`src/rtl/iob_cfg_loader_if.sv`:
```
// ----------------------------------------------------------------------------
// iob_cfg_loader_if
//
// Purpose : bundles the serial configuration stream and the per-IOB
//           configuration outputs of iob_cfg_loader.
//
// Signals :
//   CFG_DIN     serial configuration data bit (stream source -> loader)
//   CFG_VALID   CFG_DIN qualifier              (stream source -> loader)
//   TSMUX_OUT   2*NUM_IOB tristate mux selects, IOB i at [2i+1:2i]
//   DORREG_OUT  NUM_IOB input-path selects (0 direct, 1 registered)
//   CFG_BUSY    payload load in progress
//   CFG_DONE    configuration committed (sticky)
//   CFG_ERR     load rejected (sticky)
//
// Modports: master = stream source / observer, slave = the loader itself.
// ----------------------------------------------------------------------------
interface iob_cfg_loader_if #(
    parameter int NUM_IOB = 4
);
    logic                   CFG_DIN;
    logic                   CFG_VALID;
    logic [2*NUM_IOB-1:0]   TSMUX_OUT;
    logic [NUM_IOB-1:0]     DORREG_OUT;
    logic                   CFG_BUSY;
    logic                   CFG_DONE;
    logic                   CFG_ERR;

    modport master (
        output CFG_DIN, CFG_VALID,
        input  TSMUX_OUT, DORREG_OUT, CFG_BUSY, CFG_DONE, CFG_ERR
    );

    modport slave (
        input  CFG_DIN, CFG_VALID,
        output TSMUX_OUT, DORREG_OUT, CFG_BUSY, CFG_DONE, CFG_ERR
    );
endinterface

```
`src/rtl/iob_cfg_loader.sv`:
```
// ----------------------------------------------------------------------------
// iob_cfg_loader
//
// Purpose : serial configuration loader sitting directly in front of the
//           I/O blocks. Hunts a sync word on a 1-bit stream, shifts in
//           3 bits per IOB (TSMUX[1], TSMUX[0], DORREG; IOB0 first) into a
//           staging register, then commits every IOB setting in one edge.
//           Until a commit all IOBs sit in the safe high-Z / direct-input
//           state (all outputs 0).
//
// Ports   :
//   IOCLK  configuration clock, all state on the rising edge
//   RST    synchronous, active-high reset
//   bus    iob_cfg_loader_if.slave (stream in, IOB configuration out)
//
// Options : define IOB_CFG_PARITY_EN to require one trailing even-parity bit
//           after the payload; a parity failure lands in the sticky ERR
//           state. Without it CFG_ERR is tied to 0.
// ----------------------------------------------------------------------------
module iob_cfg_loader #(
    parameter int                NUM_IOB   = 4,
    parameter int                SYNC_W    = 8,
    parameter logic [SYNC_W-1:0] SYNC_WORD = 8'hA5
) (
    input  logic              IOCLK,
    input  logic              RST,
    iob_cfg_loader_if.slave   bus
);

    localparam int PAYLOAD_W = 3 * NUM_IOB;
`ifdef IOB_CFG_PARITY_EN
    localparam int LOAD_BITS = PAYLOAD_W + 1;
`else
    localparam int LOAD_BITS = PAYLOAD_W;
`endif
    localparam int              CNT_W    = $clog2(LOAD_BITS + 1);
    localparam logic [CNT_W-1:0] LAST_CNT = CNT_W'(LOAD_BITS - 1);
`ifdef IOB_CFG_PARITY_EN
    localparam logic [CNT_W-1:0] PAY_CNT  = CNT_W'(PAYLOAD_W);
`endif

    typedef enum logic [2:0] {
        ST_HUNT,
        ST_LOAD,
        ST_COMMIT,
        ST_DONE,
        ST_ERR
    } state_e;

    state_e                 state_q, state_d;
    logic [SYNC_W-1:0]      sync_q, sync_d;
    logic [PAYLOAD_W-1:0]   stage_q, stage_d;
    logic [CNT_W-1:0]       cnt_q, cnt_d;
    logic [2*NUM_IOB-1:0]   tsmux_q, tsmux_d;
    logic [NUM_IOB-1:0]     dorreg_q, dorreg_d;
    logic                   busy_q, busy_d;
    logic                   done_q, done_d;
`ifdef IOB_CFG_PARITY_EN
    logic                   par_q, par_d;
    logic                   err_q, err_d;
`endif

    logic [SYNC_W-1:0]      sync_shift;
    logic [PAYLOAD_W-1:0]   stage_shift;
    logic [2*NUM_IOB-1:0]   stage_ts;
    logic [NUM_IOB-1:0]     stage_dor;

    assign sync_shift  = {sync_q[SYNC_W-2:0], bus.CFG_DIN};
    assign stage_shift = {stage_q[PAYLOAD_W-2:0], bus.CFG_DIN};

    // The staging register shifts LSB-in, so payload bit k (first bit k=0)
    // ends up at position PAYLOAD_W-1-k. Unscramble into per-IOB fields.
    always_comb begin
        stage_ts  = '0;
        stage_dor = '0;
        for (int i = 0; i < NUM_IOB; i++) begin
            stage_ts[2*i+1] = stage_q[PAYLOAD_W-1-3*i];
            stage_ts[2*i]   = stage_q[PAYLOAD_W-2-3*i];
            stage_dor[i]    = stage_q[PAYLOAD_W-3-3*i];
        end
    end

    // NOTE: every signal written here gets a default first, so no path can
    // leave one unassigned and infer a latch.
    always_comb begin
        state_d  = state_q;
        sync_d   = sync_q;
        stage_d  = stage_q;
        cnt_d    = cnt_q;
        tsmux_d  = tsmux_q;
        dorreg_d = dorreg_q;
        busy_d   = busy_q;
        done_d   = done_q;
`ifdef IOB_CFG_PARITY_EN
        par_d    = par_q;
        err_d    = err_q;
`endif
        case (state_q)
            ST_HUNT: begin
                if (bus.CFG_VALID) begin
                    sync_d = sync_shift;
                    // Sliding window: compare including the bit being sampled.
                    if (sync_shift == SYNC_WORD) begin
                        state_d = ST_LOAD;
                        cnt_d   = '0;
                        busy_d  = 1'b1;
`ifdef IOB_CFG_PARITY_EN
                        par_d   = 1'b0;
`endif
                    end
                end
            end
            ST_LOAD: begin
                if (bus.CFG_VALID) begin
                    cnt_d = cnt_q + CNT_W'(1);
`ifdef IOB_CFG_PARITY_EN
                    // The trailing parity bit is folded into the parity
                    // accumulator but never enters the staging register.
                    if (cnt_q < PAY_CNT) stage_d = stage_shift;
                    par_d = par_q ^ bus.CFG_DIN;
                    if (cnt_q == LAST_CNT) begin
                        if (par_q ^ bus.CFG_DIN) begin
                            state_d = ST_ERR;
                            busy_d  = 1'b0;
                            err_d   = 1'b1;
                        end else begin
                            state_d = ST_COMMIT;
                        end
                    end
`else
                    stage_d = stage_shift;
                    if (cnt_q == LAST_CNT) state_d = ST_COMMIT;
`endif
                end
            end
            ST_COMMIT: begin
                tsmux_d  = stage_ts;
                dorreg_d = stage_dor;
                done_d   = 1'b1;
                busy_d   = 1'b0;
                state_d  = ST_DONE;
            end
            default: ;  // DONE and ERR are terminal until RST
        endcase
    end

    // NOTE: sequential state uses non-blocking assignments so every flop
    // samples the pre-edge value of every other flop.
    always_ff @(posedge IOCLK) begin
        if (RST) begin
            state_q  <= ST_HUNT;
            sync_q   <= '0;
            stage_q  <= '0;
            cnt_q    <= '0;
            tsmux_q  <= '0;
            dorreg_q <= '0;
            busy_q   <= 1'b0;
            done_q   <= 1'b0;
`ifdef IOB_CFG_PARITY_EN
            par_q    <= 1'b0;
            err_q    <= 1'b0;
`endif
        end else begin
            state_q  <= state_d;
            sync_q   <= sync_d;
            stage_q  <= stage_d;
            cnt_q    <= cnt_d;
            tsmux_q  <= tsmux_d;
            dorreg_q <= dorreg_d;
            busy_q   <= busy_d;
            done_q   <= done_d;
`ifdef IOB_CFG_PARITY_EN
            par_q    <= par_d;
            err_q    <= err_d;
`endif
        end
    end

    assign bus.TSMUX_OUT  = tsmux_q;
    assign bus.DORREG_OUT = dorreg_q;
    assign bus.CFG_BUSY   = busy_q;
    assign bus.CFG_DONE   = done_q;
`ifdef IOB_CFG_PARITY_EN
    assign bus.CFG_ERR    = err_q;
`else
    assign bus.CFG_ERR    = 1'b0;
`endif

endmodule

```
`src/flat_wrapper.sv`:
```
// flat-port wrapper written by rule: the top's interface ports become plain ports
module iob_cfg_loader_flat 
#(
    parameter int                NUM_IOB   = 4,
    parameter int                SYNC_W    = 8,
    parameter logic [SYNC_W-1:0] SYNC_WORD = 8'hA5
)
  (IOCLK, RST, bus_CFG_DIN, bus_CFG_VALID, bus_TSMUX_OUT, bus_DORREG_OUT, bus_CFG_BUSY, bus_CFG_DONE, bus_CFG_ERR);
  iob_cfg_loader_if #(.NUM_IOB(NUM_IOB)) bus_i ();
  input  logic IOCLK;
  input  logic RST;
  input wire logic [$bits(bus_i.CFG_DIN)-1:0] bus_CFG_DIN;
  input wire logic [$bits(bus_i.CFG_VALID)-1:0] bus_CFG_VALID;
  output wire logic [$bits(bus_i.TSMUX_OUT)-1:0] bus_TSMUX_OUT;
  output wire logic [$bits(bus_i.DORREG_OUT)-1:0] bus_DORREG_OUT;
  output wire logic [$bits(bus_i.CFG_BUSY)-1:0] bus_CFG_BUSY;
  output wire logic [$bits(bus_i.CFG_DONE)-1:0] bus_CFG_DONE;
  output wire logic [$bits(bus_i.CFG_ERR)-1:0] bus_CFG_ERR;
  assign bus_i.CFG_DIN = bus_CFG_DIN;
  assign bus_i.CFG_VALID = bus_CFG_VALID;
  assign bus_TSMUX_OUT = bus_i.TSMUX_OUT;
  assign bus_DORREG_OUT = bus_i.DORREG_OUT;
  assign bus_CFG_BUSY = bus_i.CFG_BUSY;
  assign bus_CFG_DONE = bus_i.CFG_DONE;
  assign bus_CFG_ERR = bus_i.CFG_ERR;
  iob_cfg_loader #(.NUM_IOB(NUM_IOB), .SYNC_W(SYNC_W), .SYNC_WORD(SYNC_WORD)) u_core (.IOCLK(IOCLK), .RST(RST), .bus(bus_i));
endmodule
```
`config.mk`:
```
export PLATFORM = ihp-sg13g2
export DESIGN_NAME = iob_cfg_loader_flat
export DESIGN_NICKNAME = d
export VERILOG_FILES = /design/src/rtl/iob_cfg_loader_if.sv /design/src/rtl/iob_cfg_loader.sv /design/src/flat_wrapper.sv
export SDC_FILE = /design/constraint.sdc
export NUM_CORES = 1
export LEC_CHECK = 0
export ABC_AREA = 1
export BUFFER_PORTS_ARGS = -buffer_cell sg13g2_buf_4
export CELL_PAD_IN_SITES_DETAIL_PLACEMENT = 1
export CELL_PAD_IN_SITES_GLOBAL_PLACEMENT = 1
export CORE_MARGIN = 30
export CORE_UTILIZATION = 45
export DETAILED_ROUTE_END_ITERATION = 8
export PLACE_DENSITY = 0.77
export SLEW_MARGIN = 5
export SYNTH_ARGS = -nofsm -noshare
export SYNTH_HDL_FRONTEND = slang
export SYNTH_SLANG_ARGS = --single-unit
export TNS_END_PERCENT = 5
```
`constraint.sdc`:
```
create_clock -name IOCLK -period 1.2 [get_ports IOCLK]
set_clock_uncertainty 0.1 [all_clocks]
set_input_delay 0.18 -clock IOCLK [delete_from_list [all_inputs] [get_ports IOCLK]]
set_output_delay 0.18 -clock IOCLK [all_outputs]
set_load 0.01 [all_outputs]
```
==> results of run 1 <==
## where the power goes
part           switching (mW)  internal [mW]
clock                   0.278          0.277
sequential            0.00690           1.77
combinational          0.0486         0.0280
## per-layer routing
layer   global-route usage [%]  part of all wire [%]
Metal5                       0                     0
Metal4                       0                  0.78
Metal3                    5.60                    43
Metal2                    9.42                    56
## cells in the final DEF, fill, tap and decap left out, drive strengths merged
cell type    count
nor2             7
tielo            1
tiehi           39
dfrbpq          39
dlygate4sd3      1
inv             28
nor3             2
buf             40
nand2b           1
nand4            2
nor2b            1
o21ai           33
nand3            4
nand2           13
a21oi           40
## metrics by stage
| stage | area (µm²) | util [%] | power, mW | hold slack (ps) |
|---|---|---|---|---|
| 6_report | 3850 | 58.7 | 2.41 | 78.1 |
| 5_1_grt | 3850 | 58.7 | 2.49 | 60.6 |
| 4_1_cts | 3820 | 58.3 | 2.43 | 67.6 |
| 3_5_place_dp | 3670 | 56.0 | 1.87 | 189 |
| 3_3_place_gp | 3670 | 56.0 | 1.87 | 184 |
| 2_1_floorplan | 3380 | - | 1.84 | 133 |
## registers in the layout, indices dropped and copies added, names as in the netlist
signal                 cells
u_core.sync_q              7
u_core.cnt_q               4
u_core.bus.CFG_DONE        1
u_core.bus.CFG_BUSY        1
u_core.bus.TSMUX_OUT       8
u_core.state_q             2
u_core.bus.DORREG_OUT      4
u_core.stage_q            12
## worst max-delay path, cell delays in order
cell and delay (ps):
dlygate4sd3_1 360, buf_4 90, inv_1 130, buf_1 200, o21ai_1 90, a21oi_1 80
## logic make-up (layout without fill, tap and decap cells)
family | count (synthesis) | after routing | share of synthesized area, %
AO/OA/AOI/OAI | 73 | 73 | 21.4
flip-flops | 39 | 39 | 61.6
buffers and inverters | 37 | 69 | 7.90
AND/OR/NAND/NOR | 30 | 30 | 8.66
other | 2 | 40 | 0.468
## repair_timing
| action | in CTS | in global routing |
|---|---|---|
| resized for setup | 0 | 1 |
| endpoints found under the hold margin | 4 | 0 |
| setup buffers | 0 | 2 |
| setup endpoints to repair | 0 | 3 |
| hold buffers | 1 | 0 |
## worst max-delay path by stage
stage          slack [ps]               from                 to
2_1_floorplan         280   u_core.sync_q[5]    u_core.cnt_q[1]
3_3_place_gp           60      bus_CFG_VALID    u_core.cnt_q[2]
3_5_place_dp           30      bus_CFG_VALID    u_core.cnt_q[2]
4_1_cts                60                RST  u_core.stage_q[9]
5_1_grt                -4  u_core.state_q[1]  u_core.state_q[1]
6_report               50                RST  u_core.stage_q[9]
## cell type report
type	instances	area, µm²
tie	40	290
sequential	39	1910
fill	451	2710
clock inverter	1	5.44
inverter	27	156
clock buffer	9	131
multi-input combinational	103	931
timing repair buffer	32	423
==> impl_metrics.tcl, run 1 <==
set metrics [dict create \
    io_buffer_count 17 \
    slew-limit-headroom_pct 92.3 \
    maxClockFrequency_ghz 0.873 \
    insertion_delay_ps 220 \
    drc_errors 0 \
    die_w_um 143 \
    synth_top_area_share_pct 61.6 \
    status "finished clean" \
    netlist_area_mm2 0.00310 \
    setup_tns_ps 0 \
    wire_per_inst_um 20.5 \
    area_delta_synth_final_pct 24.0 \
    routed_wl_mm 5.14 \
    fin_crit_ps 1150 \
    p_leak_nw 163 \
    yosysMostFrequentCell "a21oi_1" \
    ys_types 20 \
    wl_metal4_um 40 \
    rows 21 \
    nets 256 \
    dr_wl_metal3_mm 2.19 \
    ys_ff_latch 39 \
    synth_area_leader_cell "dfrbpq_1" \
    holdPathEnd "u_core.sync_q[0]" \
    via_count 1329 \
    cp.required_ps 1190 \
    rsz0062_at_grt "true" \
    fin_cells 251 \
    gp_congestion 0.469 \
    diodes 0 \
    dieArea_mm2 0.0205 \
    hp-start "bus_CFG_DIN" \
    grt_pass1_wl_mm 8.14 \
    synth_common_cells "a21oi_1 (40), dfrbpq_1 (39), o21ai_1 (33), inv_1 (24), nand2_1 (9)" \
    numClockSinks 39 \
    cp-start-kind "input port" \
    fin_crit_sh_pct 95.5 \
    first_pass_iters 4 \
    cts_tree "done" \
    htreeDepth 3 \
    avgSynthCellArea_um2 17.1 \
    cts_made_buffers 9 \
    crit_type "input port to register" \
    hp-class "input port to register" \
    ys_seq_area_share_pct 61.6 \
    ff2ff_path_depth 7 \
    core_area_mm2 0.00655 \
    placed_cells 238 \
    hold_viol 0 \
    layout-drive-gt1-share_pct 16.7 \
    setup_violations 0 \
    die_height_um 143 \
    drv_fanout 0 \
    grt_pass1_vias 1404 \
    reg2reg_from "u_core.state_q[1]" \
    clockRootBuffer "buf_4" \
    tap_cells 0 \
    first_iter_violations 61 \
    crit_fanout 8 \
    overflow 0 \
    cts_buffer_depth 2 \
    antenna_found_initial 0 \
    power_density_mw_per_mm2 627 \
    syn_inst 181 \
    drt-metal2-wl_mm 2.90 \
    synth.area.top_cells "dfrbpq_1 (62%), a21oi_1 (12%), o21ai_1 (9.7%), inv_1 (4.2%), nand2_1 (2.1%)" \
    setup_ws_ps 54.3 \
    start_util_pct 47.3 \
    drt-vias-per-instance 5.29 \
    grt_max_degree 9 \
    drv_slew 0 \
    pin_count 19 \
    cts.reportedPaths.clkPinSlew_ps 40 \
    min_path_cells 3 \
    antenna_left 0 \
    hpwl_mm 4.01 \
    endpoint_kind "register" \
    ys.flop_type "dfrbpq_1" \
    grt_usage_pct 3.65 \
    worstMarginPinSlew_ps 193 \
    max-cap-violations 0 \
    cp_data_arrival_time_ps 1140 \
    rrSetupSlack_ps 120 \
    dp_slack_ps 31.8 \
    ys_warn_count 1 \
    ir_drop_uv 6280 \
    r2r-end "u_core.state_q[1]" \
]
No activity file was read; power rests on OpenSTA's default activity.
==> inputs of run 2 (changes only) <==
Settings changed: CORE_ASPECT_RATIO set to 1.4.
==> impl_metrics.tcl, run 2 (synthesis gave the netlist of run 1 again) <==
set metrics [dict create \
    drt-vias-per-instance 5.43 \
    rows 25 \
    cts_made_buffers 9 \
    drv_slew 0 \
    crit_family "buffers and inverters" \
    nets 261 \
    grt_usage_pct 4.14 \
    wl_metal4_um 232 \
    grt_max_degree 9 \
    start_util_pct 47.1 \
    mostFrequentLayoutCells "a21oi_1 (40), dfrbpq_1 (39), tiehi (39), o21ai_1 (33), buf_4 (29)" \
    fin_crit_ps 1130 \
    dr_wl_metal3_mm 2.09 \
    hp-class "input port to register" \
    maxClockFrequency_ghz 0.887 \
    cp_cell_sequence "dlygate4sd3_1 > buf_4 > inv_1 > buf_1 > o21ai_1 > a21oi_1" \
    power_density_mw_per_mm2 625 \
    utilization_pct 58.5 \
    layout-drive-gt1-share_pct 16.0 \
    antenna_left 0 \
    htreeDepth 3 \
    placed_area_mm2 0.00368 \
    io_buffer_count 17 \
    p_leak_nw 161 \
    cp-start-kind "input port" \
    fillers 450 \
    tap_cells 0 \
    hpwl_mm 4.60 \
    routed_wl_mm 5.76 \
    crit_slowest_cell "dlygate4sd3_1" \
    finish.instance_area_mm2 0.00385 \
    die_w_um 130 \
    clkPwrFrac_pct 23.1 \
    internal_power_mw 2.07 \
    max-cap-violations 0 \
    fin_cells 256 \
    first_iter_violations 83 \
    placed_cells 243 \
    ir_drop_uv 4820 \
    largest_register_ffs 12 \
    endpoint_kind "register" \
    drc_errors 0 \
    crit_type "input port to register" \
    p_sw_mw 0.335 \
    core_area_mm2 0.00658 \
    dieArea_mm2 0.0206 \
    grt_pass1_wl_mm 9.34 \
    hold_viol 0 \
    crit_fanout 8 \
    die_height_um 158 \
    drt-metal2-wl_mm 3.45 \
    status "finished clean" \
    numClockSinks 39 \
    layout_commonest_cell "a21oi_1" \
    fin_crit_sh_pct 94.0 \
    cp_data_arrival_time_ps 1120 \
    pin_count 19 \
    insertion_delay_ps 220 \
    wire_per_inst_um 22.5 \
    slowest_delay_ps 360 \
    grt_pass1_vias 1471 \
    cp.required_ps 1190 \
    area_delta_synth_final_pct 24.1 \
    rsz0062_at_grt "true" \
    diodes 0 \
    worst-path-buf-inv 4 \
    cts_tree "done" \
    first_pass_iters 4 \
    clockRootBuffer "buf_4" \
    setup_violations 0 \
    top_register "u_core.stage_q" \
    slew-limit-headroom_pct 87.8 \
    p_seq_share_pct 74.0 \
    cts_buffer_depth 2 \
    overflow 0 \
    pwr-share-comb_pct 2.9 \
    worstMarginPinSlew_ps 305 \
    antenna_found_initial 0 \
    via_count 1390 \
    p_sw_share_pct 13.9 \
    hold_slack_ps 91.2 \
    cts.reportedPaths.clkPinSlew_ps 40 \
    gp_congestion 0.487 \
    drv_fanout 0 \
]
-- run 2: cell types whose count changed in the layout (fill, tap and decap cells not counted), sizes merged --
cell	change
buf	+5
-- run 2: tightest hold or removal path, cell delays in order --
cell,delay [ps]
buf_4,60
o21ai_1,90
a21oi_1,40
-- run 2: power groups by stage --
stage / clock network (mW) / registers (mW) / logic [mW]
3_5_place_dp: 0 / 1.80 / 0.0650
3_3_place_gp: 0 / 1.80 / 0.0621
4_1_cts: 0.583 / 1.78 / 0.0672
2_1_floorplan: 0 / 1.80 / 0.0456
5_1_grt: 0.630 / 1.78 / 0.0804
6_report: 0.555 / 1.78 / 0.0706
-- run 2: repair_timing --
action                                 in CTS  in global routing
endpoints found under the hold margin       1                  0
setup buffers                               0                  2
hold buffers                                1                  0
gates resized for setup                     0                  1
setup endpoints to repair                   0                  3
-- run 2: final timing paths --
kind	startpoint	end	slack, ps	cells after the start
min reg2reg	u_core.stage_q[11]	u_core.stage_q[11]	200	2
max	RST	u_core.stage_q[0]	70	6
max reg2reg	u_core.sync_q[5]	u_core.cnt_q[2]	100	6
min	bus_CFG_DIN	u_core.sync_q[0]	90	3
-- run 2: through the flow --
step | setup WS (ps) | power (mW) | setup TNS (ps)
finish | 72.6 | 2.41 | 0
floorplan | 276 | 1.84 | 0
global placement | 145 | 1.86 | 0
detailed placement | 72.3 | 1.87 | 0
CTS | 69.1 | 2.43 | 0
global route | -5.21 | 2.49 | -5.21
-- run 2: cell type report --
cell class,instances,area (µm²),share of cell area [%]
clock buffer,9,131,3.39
clock inverter,1,5.44,0.141
inverter,27,156,4.05
multi-input combinational,103,931,24.2
sequential,39,1910,49.6
tie,40,290,7.54
timing repair buffer,37,425,11.0
-- run 2: per-layer routing --
layer / part of all wire (%) / global-route usage (%)
Metal5: 0 / 0
Metal4: 4.0 / 0.184
Metal3: 36 / 5.57
Metal2: 60 / 11.7
